[src/rtl/processor_pkg.sv]
// Shared fetch-stage definitions: state encoding, NOP word and default widths.
package processor_pkg;

  localparam int unsigned ADDR_W_DEF  = 10;
  localparam int unsigned INSTR_W_DEF = 32;
  localparam int unsigned CNT_W_DEF   = 16;

  typedef enum logic [1:0] {
    FETCH_BOOT = 2'd0,
    FETCH_RUN  = 2'd1,
    FETCH_HALT = 2'd2
  } fetch_state_e;

  localparam logic [INSTR_W_DEF-1:0] NOP = '0;

endpackage

[src/rtl/instruction_fetch_if.sv]
// Fetch-stage bus: PC/control from upstream, instruction memory port, IR to decode.
interface instruction_fetch_if
  import processor_pkg::*;
#(
  parameter int unsigned ADDR_W  = ADDR_W_DEF,
  parameter int unsigned INSTR_W = INSTR_W_DEF,
  parameter int unsigned CNT_W   = CNT_W_DEF
) ();

  logic [ADDR_W-1:0]  pc;
  logic               stall;
  logic               flush;
  logic               hlt;
  logic [ADDR_W-1:0]  imem_addr;
  logic               imem_rd;
  logic [INSTR_W-1:0] imem_rdata;
  logic [INSTR_W-1:0] instr;
  logic [ADDR_W-1:0]  instr_pc;
  logic               instr_valid;
  logic               halted;
  logic [CNT_W-1:0]   fetch_cnt;

  // Environment side: PC, control and memory data.
  modport master (
    output pc, stall, flush, hlt, imem_rdata,
    input  imem_addr, imem_rd, instr, instr_pc, instr_valid, halted, fetch_cnt
  );

  // Fetch stage side.
  modport slave (
    input  pc, stall, flush, hlt, imem_rdata,
    output imem_addr, imem_rd, instr, instr_pc, instr_valid, halted, fetch_cnt
  );

endinterface

[src/rtl/instruction_fetch.sv]
// Fetch stage: issues one read per cycle to a 1-cycle instruction memory and captures the IR.
// Optional saturating fetch counter enabled by defining IFETCH_CNT_EN.
module instruction_fetch
  import processor_pkg::*;
#(
  parameter int unsigned ADDR_W  = ADDR_W_DEF,
  parameter int unsigned INSTR_W = INSTR_W_DEF,
  parameter int unsigned CNT_W   = CNT_W_DEF
) (
  input logic                clock,
  input logic                reset,
  instruction_fetch_if.slave bus
);

  fetch_state_e       state_q, state_d;
  logic               rd_q, rd_d;
  logic [ADDR_W-1:0]  addr_q, addr_d;
  logic               pend_q, pend_d;
  logic [ADDR_W-1:0]  tag_q, tag_d;
  logic [INSTR_W-1:0] ir_q, ir_d;
  logic [ADDR_W-1:0]  ipc_q, ipc_d;
  logic               valid_q, valid_d;
  logic               halted_q, halted_d;
  logic               capture_c;

  // A returning word lands only if nothing of higher priority kills it.
  assign capture_c = (state_q == FETCH_RUN) && pend_q && !bus.hlt && !bus.flush;

  always_ff @(posedge clock or negedge reset) begin
    if (!reset) begin
      state_q  <= FETCH_BOOT;
      rd_q     <= 1'b0;
      addr_q   <= '0;
      pend_q   <= 1'b0;
      tag_q    <= '0;
      ir_q     <= INSTR_W'(NOP);
      ipc_q    <= '0;
      valid_q  <= 1'b0;
      halted_q <= 1'b0;
    end else begin
      state_q  <= state_d;
      rd_q     <= rd_d;
      addr_q   <= addr_d;
      pend_q   <= pend_d;
      tag_q    <= tag_d;
      ir_q     <= ir_d;
      ipc_q    <= ipc_d;
      valid_q  <= valid_d;
      halted_q <= halted_d;
    end
  end

  always_comb begin
    state_d  = state_q;
    rd_d     = rd_q;
    addr_d   = addr_q;
    pend_d   = pend_q;
    tag_d    = tag_q;
    ir_d     = ir_q;
    ipc_d    = ipc_q;
    valid_d  = valid_q;
    halted_d = halted_q;
    case (state_q)
      FETCH_BOOT: state_d = FETCH_RUN;
      FETCH_RUN: begin
        if (bus.hlt) begin
          state_d  = FETCH_HALT;
          rd_d     = 1'b0;
          pend_d   = 1'b0;
          valid_d  = 1'b0;
          halted_d = 1'b1;
        end else if (bus.flush) begin
          rd_d    = 1'b0;
          pend_d  = 1'b0;
          valid_d = 1'b0;
        end else begin
          // Capture the in-flight word; otherwise a stall holds the IR, else it drains.
          if (capture_c) begin
            ir_d    = bus.imem_rdata;
            ipc_d   = tag_q;
            valid_d = 1'b1;
          end else if (!bus.stall) begin
            valid_d = 1'b0;
          end
          if (bus.stall) begin
            rd_d   = 1'b0;
            pend_d = 1'b0;
          end else begin
            rd_d   = 1'b1;
            addr_d = bus.pc;
            pend_d = 1'b1;
            tag_d  = bus.pc;
          end
        end
      end
      FETCH_HALT: rd_d = 1'b0;
      default:    state_d = FETCH_BOOT;
    endcase
  end

  assign bus.imem_rd     = rd_q;
  assign bus.imem_addr   = addr_q;
  assign bus.instr       = ir_q;
  assign bus.instr_pc    = ipc_q;
  assign bus.instr_valid = valid_q;
  assign bus.halted      = halted_q;

`ifdef IFETCH_CNT_EN
  logic [CNT_W-1:0] cnt_q;

  // Saturating count of accepted fetches.
  always_ff @(posedge clock or negedge reset) begin
    if (!reset) begin
      cnt_q <= '0;
    end else if (capture_c && (cnt_q != {CNT_W{1'b1}})) begin
      cnt_q <= cnt_q + CNT_W'(1);
    end
  end

  assign bus.fetch_cnt = cnt_q;
`else
  assign bus.fetch_cnt = '0;
`endif

endmodule

[src/flat_wrapper.sv]
// flat-port wrapper written by rule: the top's interface ports become plain ports
module instruction_fetch_flat import processor_pkg::*;
#(
  parameter int unsigned ADDR_W  = ADDR_W_DEF,
  parameter int unsigned INSTR_W = INSTR_W_DEF,
  parameter int unsigned CNT_W   = CNT_W_DEF
)
  (clock, reset, bus_pc, bus_stall, bus_flush, bus_hlt, bus_imem_rdata, bus_imem_addr, bus_imem_rd, bus_instr, bus_instr_pc, bus_instr_valid, bus_halted, bus_fetch_cnt);
  instruction_fetch_if #(.ADDR_W(ADDR_W), .INSTR_W(INSTR_W), .CNT_W(CNT_W)) bus_i ();
  input logic clock;
  input logic reset;
  input wire logic [$bits(bus_i.pc)-1:0] bus_pc;
  input wire logic [$bits(bus_i.stall)-1:0] bus_stall;
  input wire logic [$bits(bus_i.flush)-1:0] bus_flush;
  input wire logic [$bits(bus_i.hlt)-1:0] bus_hlt;
  input wire logic [$bits(bus_i.imem_rdata)-1:0] bus_imem_rdata;
  output wire logic [$bits(bus_i.imem_addr)-1:0] bus_imem_addr;
  output wire logic [$bits(bus_i.imem_rd)-1:0] bus_imem_rd;
  output wire logic [$bits(bus_i.instr)-1:0] bus_instr;
  output wire logic [$bits(bus_i.instr_pc)-1:0] bus_instr_pc;
  output wire logic [$bits(bus_i.instr_valid)-1:0] bus_instr_valid;
  output wire logic [$bits(bus_i.halted)-1:0] bus_halted;
  output wire logic [$bits(bus_i.fetch_cnt)-1:0] bus_fetch_cnt;
  assign bus_i.pc = bus_pc;
  assign bus_i.stall = bus_stall;
  assign bus_i.flush = bus_flush;
  assign bus_i.hlt = bus_hlt;
  assign bus_i.imem_rdata = bus_imem_rdata;
  assign bus_imem_addr = bus_i.imem_addr;
  assign bus_imem_rd = bus_i.imem_rd;
  assign bus_instr = bus_i.instr;
  assign bus_instr_pc = bus_i.instr_pc;
  assign bus_instr_valid = bus_i.instr_valid;
  assign bus_halted = bus_i.halted;
  assign bus_fetch_cnt = bus_i.fetch_cnt;
  instruction_fetch #(.ADDR_W(ADDR_W), .INSTR_W(INSTR_W), .CNT_W(CNT_W)) u_core (.clock(clock), .reset(reset), .bus(bus_i));
endmodule
[config.mk]
export PLATFORM = ihp-sg13g2
export DESIGN_NAME = instruction_fetch_flat
export DESIGN_NICKNAME = d
export VERILOG_FILES = /design/src/rtl/processor_pkg.sv /design/src/rtl/instruction_fetch_if.sv /design/src/rtl/instruction_fetch.sv /design/src/flat_wrapper.sv
export SDC_FILE = /design/constraint.sdc
export NUM_CORES = 1
export LEC_CHECK = 0
export ABC_AREA = 0
export BUFFER_PORTS_ARGS = -buffer_cell sg13g2_buf_2
export CAP_MARGIN = 20
export CORE_MARGIN = 20
export CORE_UTILIZATION = 33
export DETAILED_ROUTE_END_ITERATION = 8
export SYNTH_ARGS = -nofsm -noshare
export SYNTH_HDL_FRONTEND = slang
export SYNTH_SLANG_ARGS = --single-unit
[constraint.sdc]
create_clock -name clock -period 2.1 [get_ports clock]
set_input_delay 0.105 -clock clock [delete_from_list [all_inputs] [get_ports clock]]
set_output_delay 0.105 -clock clock [all_outputs]
set_load 0.03 [all_outputs]
Word level (Yosys, flattened, before mapping):

Index checks and enable logic that the tools add are counted.

* equality and inequality tests: 4
* muxes and demuxes: 10
* bitwise gates (word level): 4
* reduce and logical (&&, ||, !) cells: 12

Operator list (number)
* 4-bit AND reduction: 2
* 1-bit 2-to-1 mux: 7
* 2-bit one-hot mux with 3 select lines: 1
* 2-bit AND reduction: 3
* 4-bit by 1-bit != test with 1-bit output (second input constant): 1
* 1-bit inverter: 4
* 1-bit logical AND: 3
* 2-bit by 1-bit equality test with 1-bit output (second input constant): 1
* 2-bit equality test (second input constant): 1
* 1-bit logical NOT: 2
* 2-bit logical NOT: 1
* 2-bit 2-to-1 mux: 1
* 2-bit != test (second input constant): 1
* 1-bit one-hot mux with 2 select lines: 1
* 2-bit nonzero test: 1

* bits in registers: 58
* input port bits: 47
* output and inout port bits: 71

Logic depth before layout (Yosys ltp):

Gate-level depths: netlist of the first run.

* depth in word-level cells: 7
* mapped depth: 5
* depth with buffers taken out: 3

Worst setup path after synthesis of the first run:

Ideal clock, no wire load.

* kind: register to register
* start: register u_core.state_q[1]
* end: register u_core.tag_q[1]
* arrival time: 0.741 ns
* required time: 1.977 ns
* slack: 1.236 ns
* stages on the path, launching flop included: 5
* buffers on the path: 1
* path through: dfrbpq_1 -> nand2b_1 -> nor3_2 -> buf_8 -> mux2_1

* longest elaborated chain between the ends: 2

RTL lines
* start: declaration: RTL line instruction_fetch.sv:15 `fetch_state_e state_q, state_d;`
* start signal: assignment: RTL line instruction_fetch.sv:41 `state_q <= state_d;`
* 2-bit by 1-bit equality test with 1-bit output: RTL line instruction_fetch.sv:63 `case (state_q)`
* 4-bit AND reduction (no line)
* end signal: assignment: RTL line instruction_fetch.sv:45 `tag_q <= tag_d;`
* end: declaration: RTL line instruction_fetch.sv:19 `logic [ADDR_W-1:0] tag_q, tag_d;`

Every way passes these cells.
A chain may end at the register's enable or synchronous reset.

Worst setup path after layout of the first run:

* start: register u_core.state_q[0]
* end: register u_core.ir_q[19], in the netlist u_core.bus.instr[19]

* longest elaborated chain between the ends: 5

RTL lines
* 2-bit by 1-bit equality test with 1-bit output (*): RTL line instruction_fetch.sv:27, instruction_fetch.sv:63
* 1-bit logical AND (3 in a row): RTL line instruction_fetch.sv:27 `assign capture_c = (state_q == FETCH_RUN) && pend_q && !bus.hlt && !bus.flush;`
* 4-bit AND reduction (no line) (*)
* end signal: assignment: RTL line instruction_fetch.sv:36 `ir_q <= INSTR_W'(NOP);`
* end signal: assignment: RTL line instruction_fetch.sv:46 `ir_q <= ir_d;`
* end: declaration: RTL line instruction_fetch.sv:20 `logic [INSTR_W-1:0] ir_q, ir_d;`

Mark *: on every way between the ends. The rest lies on a longest branch, timed or not.

==> results of run 1 <==
-- flip-flops by register name, summed over array words and instances (netlist names) --
signal / count
u_core.bus.instr_valid: 1
u_core.state_q: 2
u_core.pend_q: 1
u_core.bus.imem_rd: 1
u_core.bus.instr: 32
u_core.bus.halted: 1
u_core.bus.instr_pc: 10
u_core.tag_q: 10
-- worst max-delay path by stage --
stage	endpoint	start
detailed placement	u_core.bus.instr[4]	u_core.state_q[0]
global placement	u_core.bus.instr[17]	u_core.state_q[0]
global route	u_core.bus.instr[19]	u_core.state_q[0]
CTS	u_core.bus.instr[19]	u_core.state_q[0]
finish	u_core.bus.instr[19]	u_core.state_q[0]
floorplan	u_core.tag_q[1]	u_core.state_q[1]
-- area by class of cell --
type                       count  area share, %
timing repair buffer         161           28.0
multi-input combinational     69           17.8
sequential                    58           45.6
clock buffer                  17           6.29
tie                           16           1.86
clock inverter                 6          0.524
-- synthesized netlist by cell type --
cell type	n
nor3_2	1
mux2_1	52
nand3_1	2
a22oi_1	1
buf_16	4
buf_8	1
buf_4	1
o21ai_1	1
or2_1	1
a21oi_1	1
nand2_1	3
nor2_1	1
dfrbpq_1	58
a21o_1	1
nand2b_1	4
buf_1	16
nor2b_2	1
tielo	1
-- through the flow --
step                      area [µm²]  std cells  utilization [%]  power, mW
after CTS                       6230        327             50.0       4.48
final                           6230        327             50.0       4.44
after global routing            6230        327             50.0       4.63
after detailed placement        5110        261             41.0       3.51
after global placement          5110        261             41.0       3.50
after floorplan                 4400        165                -       3.05
-- cell families after synthesis --
family,synth area share (%)
muxes,22.0
other,0.169
buffers and inverters,7.82
DFF,66.2
and+or+nand+nor,2.83
AOI/OAI and AO/OA,0.972
-- power by group through the flow --
stage / clock, mW / combinational, mW / sequential (mW)
global route: 0.969 / 1.29 / 2.37
global placement: 0 / 1.17 / 2.34
finish: 0.898 / 1.22 / 2.33
CTS: 0.925 / 1.23 / 2.33
detailed placement: 0 / 1.17 / 2.34
floorplan: 0 / 0.329 / 2.72
-- routing by layer --
layer   vias up  track usage (%)  part of all wire, %
Metal5        -                0                    0
Metal4        0                0                 0.51
Metal3       10             8.45                   41
Metal2      711             15.2                   58
Metal1      889                -                    -
==> impl_metrics.py, run 1 <==
metrics = {
    "run_status": {
        "status": "finished with violations",
        "violations": "fanout limit",
    },
    "routing": {
        "drc": 0,
        "drt-pass1-iter-count": 4,
        "via_count": 1610,
        "viasPerCell": 4.92,
        "wl_metal2_um": 5580,
        "drt_iter0_drc": 42,
        "drtAntennaViolNets": 0,
        "metal4_length_um": 49,
        "wl_per_cell_um": 29.3,
        "wl_um": 9590,
        "dr_wl_metal3_um": 3960,
    },
    "worst_setup_path": {
        "required_ns": 2.31,
        "crit_family": "buffers and inverters",
        "crit_fanout": 8,
        "reg2reg_to": "u_core.bus.instr[19]",
        "cp.arrival_ns": 1.45,
        "cp-start-kind": "flip-flop",
        "crit_slowest_cell": "buf_1",
        "critical_path_depth": 5,
        "end_kind": "flip-flop",
        "cp_slowest_stage_delay_ns": 0.24,
        "cp_cell_sequence": "nor2b_2 > nand3_1 > buf_1 > buf_1 > mux2_1",
        "r2r_cells": 5,
        "critPathKind": "flip-flop to flip-flop",
        "path_buf_inv": 2,
        "r2r-start": "u_core.state_q[0]",
        "crit_top_cell": "buf_1",
        "reg2reg_slack_ns": 0.85,
    },
    "timing": {
        "setup_viol": 0,
        "min_period_ns": 1.25,
        "worst_slack_ns": 0.854,
        "max_slew_margin_pct": 90.1,
        "fin_setup_tns_ns": 0,
        "fin_skew_ns": 0.00249,
        "rsz0062_at_grt": "no",
        "fin_crit_sh_pct": 59.3,
        "fmax_mhz": 803,
        "hold_viol": 0,
        "finalMaxSlewViolations": 0,
        "drv_fanout": 1,
        "worst_slew_pin_slew_ns": 0.248,
        "hold_ws_ns": 0.0124,
    },
    "cells_and_area": {
        "antenna_cells": 0,
        "fillCellCount": 686,
        "layout_common_cells": "buf_2, dfrbpq_1, mux2_1",
        "layout_commonest_cell": "buf_2",
        "layout.nets": 370,
        "multiInputGateArea_um2": 1110,
        "regArea_um2": 2840,
        "drive_gt1_share_pct": 37.3,
        "syn2layout_area_growth_pct": 45.3,
    },
    "floorplan": {
        "taps": 0,
        "io_pins": 118,
        "die_w_um": 154,
        "die_area_um2": 23700,
        "start_util_pct": 34.4,
        "core_um2": 12500,
        "die_h_um": 154,
        "rows": 29,
    },
    "synth": {
        "yosys_register_bits": 58,
        "syn_area_per_cell_um2": 28.6,
        "yosys-top-cells-area": "dfrbpq_1, mux2_1, buf_16",
        "ys_warn_count": 1,
        "yosysTopAreaCell": "dfrbpq_1",
        "ys_seq_area_share_pct": 66.2,
        "synth_cell_type_count": 18,
        "netlist_area_um2": 4290,
        "syn_inst": 150,
        "yosysTopAreaCellShare_pct": 66.2,
    },
    "power": {
        "p_leak_nw": 444,
        "p_seq_share_pct": 52.4,
        "power_frac_clock_pct": 20.2,
        "power_density_nw_per_um2": 713,
        "p_switching_mw": 1.17,
        "switching_share_pct": 26.4,
        "combPwrFrac_pct": 27.4,
        "p_int_mw": 3.27,
        "peakVddDrop_uv": 7270,
    },
    "flow_run": {
        "cap_violations": 0,
    },
    "placement": {
        "preCtsSetupSlack_ns": 0.842,
        "io_buffers": 101,
        "dpl.hpwl_um": 7040,
        "gp_congestion": 0.544,
    },
    "cts": {
        "postCtsSetupBuffers": 0,
        "post_cts_resized": 0,
        "cts.htree.levels": 4,
        "path_clk_slew_ns": 0.03,
        "root_buffer": "buf_4",
        "cts_sinks": 58,
        "cts_buffer_depth": 2,
        "cts_made_buffers": 17,
        "cts_tree": "built",
        "cts_hold_buf": 43,
        "clkLatencyLatePin_ns": 0.33,
    },
    "grt": {
        "grt_max_degree": 17,
        "grt-ovfl-total": 0,
        "grt_pass1_wl_um": 14200,
        "grt_pass1_vias": 1854,
        "grt_use_total_pct": 5.71,
        "antenna_found_initial": 0,
    },
    "min_path": {
        "worstHoldPathType": "input port to async pin",
    },
}
(Power assumes the default switching activity.)
==> run 2, diff against run 1 <==
==> constraint.sdc (replaced) <==
create_clock -name clock -period 1.1 [get_ports clock]
set_input_delay 0.055 -clock clock [delete_from_list [all_inputs] [get_ports clock]]
set_output_delay 0.055 -clock clock [all_outputs]
set_load 0.03 [all_outputs]
==> run 2 against run 1 <==
Net effect:
- the run still ends with fanout limit unresolved
- maximum frequency up 24%
- die area is the same
- highest routed layer unchanged
- via count down 0.19%
- routed wire length fell by 0.89%
- combinational power grew 92%
- cell area rose by 2.0%
- sequential share of layout area decreased by 0.90 points
==> impl_metrics.py, run 2 (synthesis results as in run 1) <==
metrics = {
    "run_status": {
        "status": "finished with violations",
        "violations": "fanout limit",
    },
    "routing": {
        "wl_um": 9510,
        "drtAntennaViolNets": 0,
        "viasPerCell": 4.81,
        "via_count": 1607,
        "wl_metal2_um": 5490,
        "drc": 0,
        "dr_wl_metal3_um": 4020,
        "metal4_length_um": 3,
        "wl_per_cell_um": 28.5,
        "drt_iter0_drc": 35,
        "drt-pass1-iter-count": 3,
    },
    "grt": {
        "grt_pass1_wl_um": 13700,
        "grt_max_degree": 17,
        "grt_pass1_vias": 1859,
        "grt-ovfl-total": 0,
        "antenna_found_initial": 0,
        "grt_use_total_pct": 5.51,
    },
    "cells_and_area": {
        "layout_common_cells": "buf_2, dfrbpq_1, mux2_1",
        "antenna_cells": 0,
        "fillCellCount": 694,
        "syn2layout_area_growth_pct": 48.2,
        "largest_register_ffs": 32,
        "drive_gt1_share_pct": 39.2,
        "regArea_um2": 2840,
        "layout_commonest_cell": "buf_2",
        "multiInputGateArea_um2": 1110,
        "layout.nets": 377,
        "final_area_um2": 6360,
    },
    "min_path": {
        "min_from": "bus_flush",
        "holdPathEnd": "u_core.bus.instr[24]",
        "min_path_cells": 5,
        "worstHoldPathType": "input port to flip-flop",
    },
    "worst_setup_path": {
        "r2r-start": "u_core.state_q[0]",
        "critPathKind": "flip-flop to flip-flop",
        "crit_slowest_cell": "dfrbpq_1",
        "crit_fanout": 8,
        "reg2reg_slack_ns": 0.09,
        "required_ns": 1.31,
        "reg2reg_to": "u_core.bus.instr[31]",
        "r2r_cells": 5,
        "cp.arrival_ns": 1.22,
        "crit_path_start": "u_core.state_q[0]",
        "cp-start-kind": "flip-flop",
        "end_kind": "flip-flop",
        "cp_slowest_stage_delay_ns": 0.20,
        "cp_cell_sequence": "nor2b_2 > nand3_1 > buf_4 > buf_2 > mux2_1",
    },
    "timing": {
        "fin_crit_sh_pct": 91.6,
        "min_period_ns": 1.01,
        "worst_slew_pin_slew_ns": 0.224,
        "rsz0062_at_grt": "no",
        "hold_ws_ns": 0.148,
        "worst_slack_ns": 0.0926,
        "fmax_mhz": 993,
        "drv_fanout": 1,
        "fin_skew_ns": 0.00438,
        "hold_viol": 0,
        "fin_setup_tns_ns": 0,
        "finalMaxSlewViolations": 0,
        "setup_viol": 0,
        "max_slew_margin_pct": 91.1,
    },
    "flow_run": {
        "cap_violations": 0,
    },
    "floorplan": {
        "io_pins": 118,
        "core_um2": 12500,
        "die_area_um2": 23700,
        "start_util_pct": 34.4,
        "taps": 0,
        "rows": 29,
        "die_w_um": 154,
        "die_h_um": 154,
    },
    "placement": {
        "dpl.hpwl_um": 7030,
        "io_buffers": 101,
        "gp_congestion": 0.547,
        "placed_area_um2": 5180,
        "preCtsSetupSlack_ns": 0.102,
    },
    "cts": {
        "clkLatencyLatePin_ns": 0.33,
        "cts_tree": "built",
        "cts_buffer_depth": 2,
        "post_cts_resized": 0,
        "root_buffer": "buf_4",
        "cts.htree.levels": 4,
        "cts_made_buffers": 17,
        "cts_sinks": 58,
        "path_clk_slew_ns": 0.03,
        "postCtsSetupBuffers": 0,
    },
    "power": {
        "p_leak_nw": 436,
        "peakVddDrop_uv": 15400,
        "totalPowerFinal_mw": 8.50,
        "power_density_nw_per_um2": 1340,
    },
}
## run 2: what timing repair did
action	4_1_cts	5_1_grt
endpoints found under the setup margin	0	0
hold buffers	46	0
hold endpoints to repair	47	0
## run 2: worst max-delay path by stage
stage	to	depth (start not counted)
after global routing	u_core.bus.instr[27]	5
after CTS	u_core.bus.instr[20]	5
final	u_core.bus.instr[31]	5
after detailed placement	u_core.bus.instr[20]	5
after floorplan	u_core.tag_q[1]	4
after global placement	u_core.tag_q[5]	4
## run 2: final cells by class
class / instances / area share [%]
flip-flops and latches: 58 / 44.7
repair buffers: 168 / 29.4
multi-input cells: 69 / 17.4
clock buffers: 17 / 6.16
tie cells: 16 / 1.83
clock inverters: 6 / 0.514
## run 2: layer usage
layer | part of all wire (%) | vias up | global-route usage [%]
Metal1 | - | 904 | -
Metal3 | 42 | 2 | 8.32
Metal2 | 58 | 701 | 14.5
Metal4 | 0.032 | 0 | 0
Metal5 | 0 | - | 0
## run 2: through the flow
step                utilization, %  std cells
global route                  51.0        334
CTS                           51.0        334
global placement              41.6        265
detailed placement            41.6        265
finish                        51.0        334
floorplan                        -        165
## run 2: critical path: cells and delay by family (launching register included)
family	cells	cell delay (ns)
simple gates	2	0.26
flops	1	0.20
mux	1	0.16
buf+inv	2	0.27
## run 2: report_power, final
group / total (mW) / internal (mW) / switching [mW]
clock: 1.72 / 1.11 / 0.613
combinational: 2.34 / 1.05 / 1.29
sequential: 4.44 / 4.12 / 0.324
total: 8.50 / 6.27 / 2.23
==> run 3, diff against run 2 <==
--- a/config.mk
+++ b/config.mk
@@ -11,6 +11,7 @@
 export CORE_MARGIN = 20
 export CORE_UTILIZATION = 33
 export DETAILED_ROUTE_END_ITERATION = 8
+export REMOVE_ABC_BUFFERS = 1
 export SYNTH_ARGS = -nofsm -noshare
 export SYNTH_HDL_FRONTEND = slang
 export SYNTH_SLANG_ARGS = --single-unit
==> constraint.sdc (replaced) <==
create_clock -name clock -period 1 [get_ports clock]
set_input_delay 0.05 -clock clock [delete_from_list [all_inputs] [get_ports clock]]
set_output_delay 0.05 -clock clock [all_outputs]
set_load 0.03 [all_outputs]
==> run 3 against run 2 <==
Net effect:
- the run still ends with fanout limit unresolved
- clock power rose by 9.9%
- routed wire length rose by 2.5%
- register-to-register slack got worse by 0.07 ns
- global-route usage rose by 0.16 points
- combinational power rose by 12%
- power rose by 11%
- clock skew rose by 0.0012 ns
- first-iteration DRC count fell by 23%
- flip-flop and latch count did not move
- worst hold slack improved by 0.12 ns
- count of clock-buffer cells in the layout did not move
- highest routed layer unchanged
==> impl_metrics.py, run 3 (synthesis results as in run 1) <==
metrics = {
    "worst_setup_path": {
        "end_kind": "flip-flop",
        "crit_fanout": 8,
        "cp_slowest_stage_delay_ns": 0.19,
        "cp.arrival_ns": 1.18,
        "crit_path_start": "u_core.state_q[0]",
        "crit_slowest_cell": "dfrbpq_2",
        "reg2reg_to": "u_core.bus.instr[10]",
        "cp_cell_sequence": "nor2b_2 > nand3_1 > buf_8 > buf_16 > mux2_1",
        "cp-start-kind": "flip-flop",
        "r2r-start": "u_core.state_q[0]",
        "reg2reg_slack_ns": 0.02,
        "critPathKind": "flip-flop to flip-flop",
        "r2r_cells": 5,
        "required_ns": 1.20,
    },
    "timing": {
        "fin_setup_tns_ns": 0,
        "max_slew_margin_pct": 91.3,
        "hold_viol": 0,
        "drv_fanout": 1,
        "worst_slew_pin_slew_ns": 0.219,
        "finalMaxSlewViolations": 0,
        "fin_skew_ns": 0.00560,
        "fin_crit_sh_pct": 97.8,
        "rsz0062_at_grt": "yes",
        "setup_viol": 0,
        "min_period_ns": 0.978,
        "fmax_mhz": 1020,
    },
    "cells_and_area": {
        "layout_commonest_cell": "buf_2",
        "final_cells": 340,
        "largest_register_ffs": 32,
        "finish.utilization_pct": 52.1,
        "layout.nets": 383,
        "syn2layout_area_growth_pct": 51.4,
        "drive_gt1_share_pct": 38.8,
        "antenna_cells": 0,
        "layout_common_cells": "buf_2, dfrbpq_1, mux2_1",
    },
    "cts": {
        "cts_tree": "built",
        "cts.htree.levels": 4,
        "path_clk_slew_ns": 0.03,
        "clkLatencyLatePin_ns": 0.33,
        "cts_buffer_depth": 2,
        "cts_made_buffers": 17,
        "cts_sinks": 58,
        "root_buffer": "buf_4",
    },
    "grt": {
        "antenna_found_initial": 0,
        "grt_pass1_vias": 1978,
        "grt_max_degree": 17,
        "grt_pass1_wl_um": 14300,
        "grt-ovfl-total": 0,
        "grt_use_total_pct": 5.66,
    },
    "power": {
        "power_density_nw_per_um2": 1450,
        "totalPowerFinal_mw": 9.40,
        "p_leak_nw": 433,
        "peakVddDrop_uv": 13900,
    },
    "floorplan": {
        "io_pins": 118,
        "die_area_um2": 23700,
        "die_h_um": 154,
        "start_util_pct": 34.4,
        "die_w_um": 154,
        "rows": 29,
        "core_um2": 12500,
        "taps": 0,
    },
    "min_path": {
        "worstHoldPathType": "input port to flip-flop",
        "holdPathEnd": "u_core.state_q[0]",
        "min_from": "bus_hlt",
        "min_path_cells": 3,
    },
    "placement": {
        "dpl.hpwl_um": 7050,
        "dp_cells": 263,
        "gp_congestion": 0.564,
        "io_buffers": 101,
    },
    "routing": {
        "drc": 0,
        "drtAntennaViolNets": 0,
        "drt-pass1-iter-count": 4,
        "wl_um": 9740,
        "wl_per_cell_um": 28.7,
        "viasPerCell": 4.90,
        "drt_iter0_drc": 27,
        "via_count": 1665,
    },
    "run_status": {
        "status": "finished with violations",
        "violations": "fanout limit",
    },
    "flow_run": {
        "cap_violations": 0,
    },
}
-- run 3: worst max path at each step --
stage	to	slack (ns)	cells after the start
2_1_floorplan	u_core.bus.instr[0]	-1.09	3
3_3_place_gp	u_core.bus.instr[18]	0.05	5
3_5_place_dp	u_core.bus.instr[18]	0.02	5
4_1_cts	u_core.bus.instr[18]	0.004	5
5_1_grt	u_core.bus.instr[10]	-0.04	5
6_report	u_core.bus.instr[10]	0.02	5
-- run 3: where the power goes --
part | switching (mW) | internal (mW) | total (mW)
clock network | 0.665 | 1.22 | 1.89
logic | 1.45 | 1.17 | 2.62
registers | 0.358 | 4.53 | 4.89
-- run 3: through the flow --
step / hold WS, ns / area (µm²) / setup slack (ns)
6_report: 0.269 / 6500 / 0.0219
5_1_grt: 0.235 / 6500 / -0.0365
4_1_cts: 0.235 / 6360 / 0.00352
3_5_place_dp: 0.217 / 5180 / 0.0175
3_3_place_gp: 0.222 / 5180 / 0.0526
2_1_floorplan: 0.124 / 4060 / -1.09
-- run 3: timing repair --
item / CTS / global route
hold endpoints to repair: 48 / 0
hold buffers: 46 / 0
endpoints found under the setup margin: 0 / 27
setup buffers: 0 / 8
resized for setup: 0 / 9
-- run 3: layer usage --
| layer | up-vias | wire, µm | global-route usage, % |
|---|---|---|---|
| Metal1 | 911 | - | - |
| Metal2 | 744 | 5070 | 13.2 |
| Metal3 | 10 | 4650 | 9.82 |
| Metal4 | 0 | 17 | 0 |
| Metal5 | - | 0 | 0 |
-- run 3: layout make-up --
type / instances / area, µm²
Fill cell: 678 / 5970
Sequential cell: 58 / 2840
Timing Repair Buffer: 174 / 2010
Multi-Input combinational cell: 69 / 1110
Clock buffer: 17 / 392
Tie cell: 16 / 116
Clock inverter: 6 / 32.7
-- run 3: critical path, delay by kind of cell, from the launching register on --
| family | cells | cell delay, ns |
|---|---|---|
| AND/OR/NAND/NOR | 2 | 0.29 |
| buffers and inverters | 2 | 0.23 |
| multiplexers | 1 | 0.14 |
| flip-flops | 1 | 0.19 |
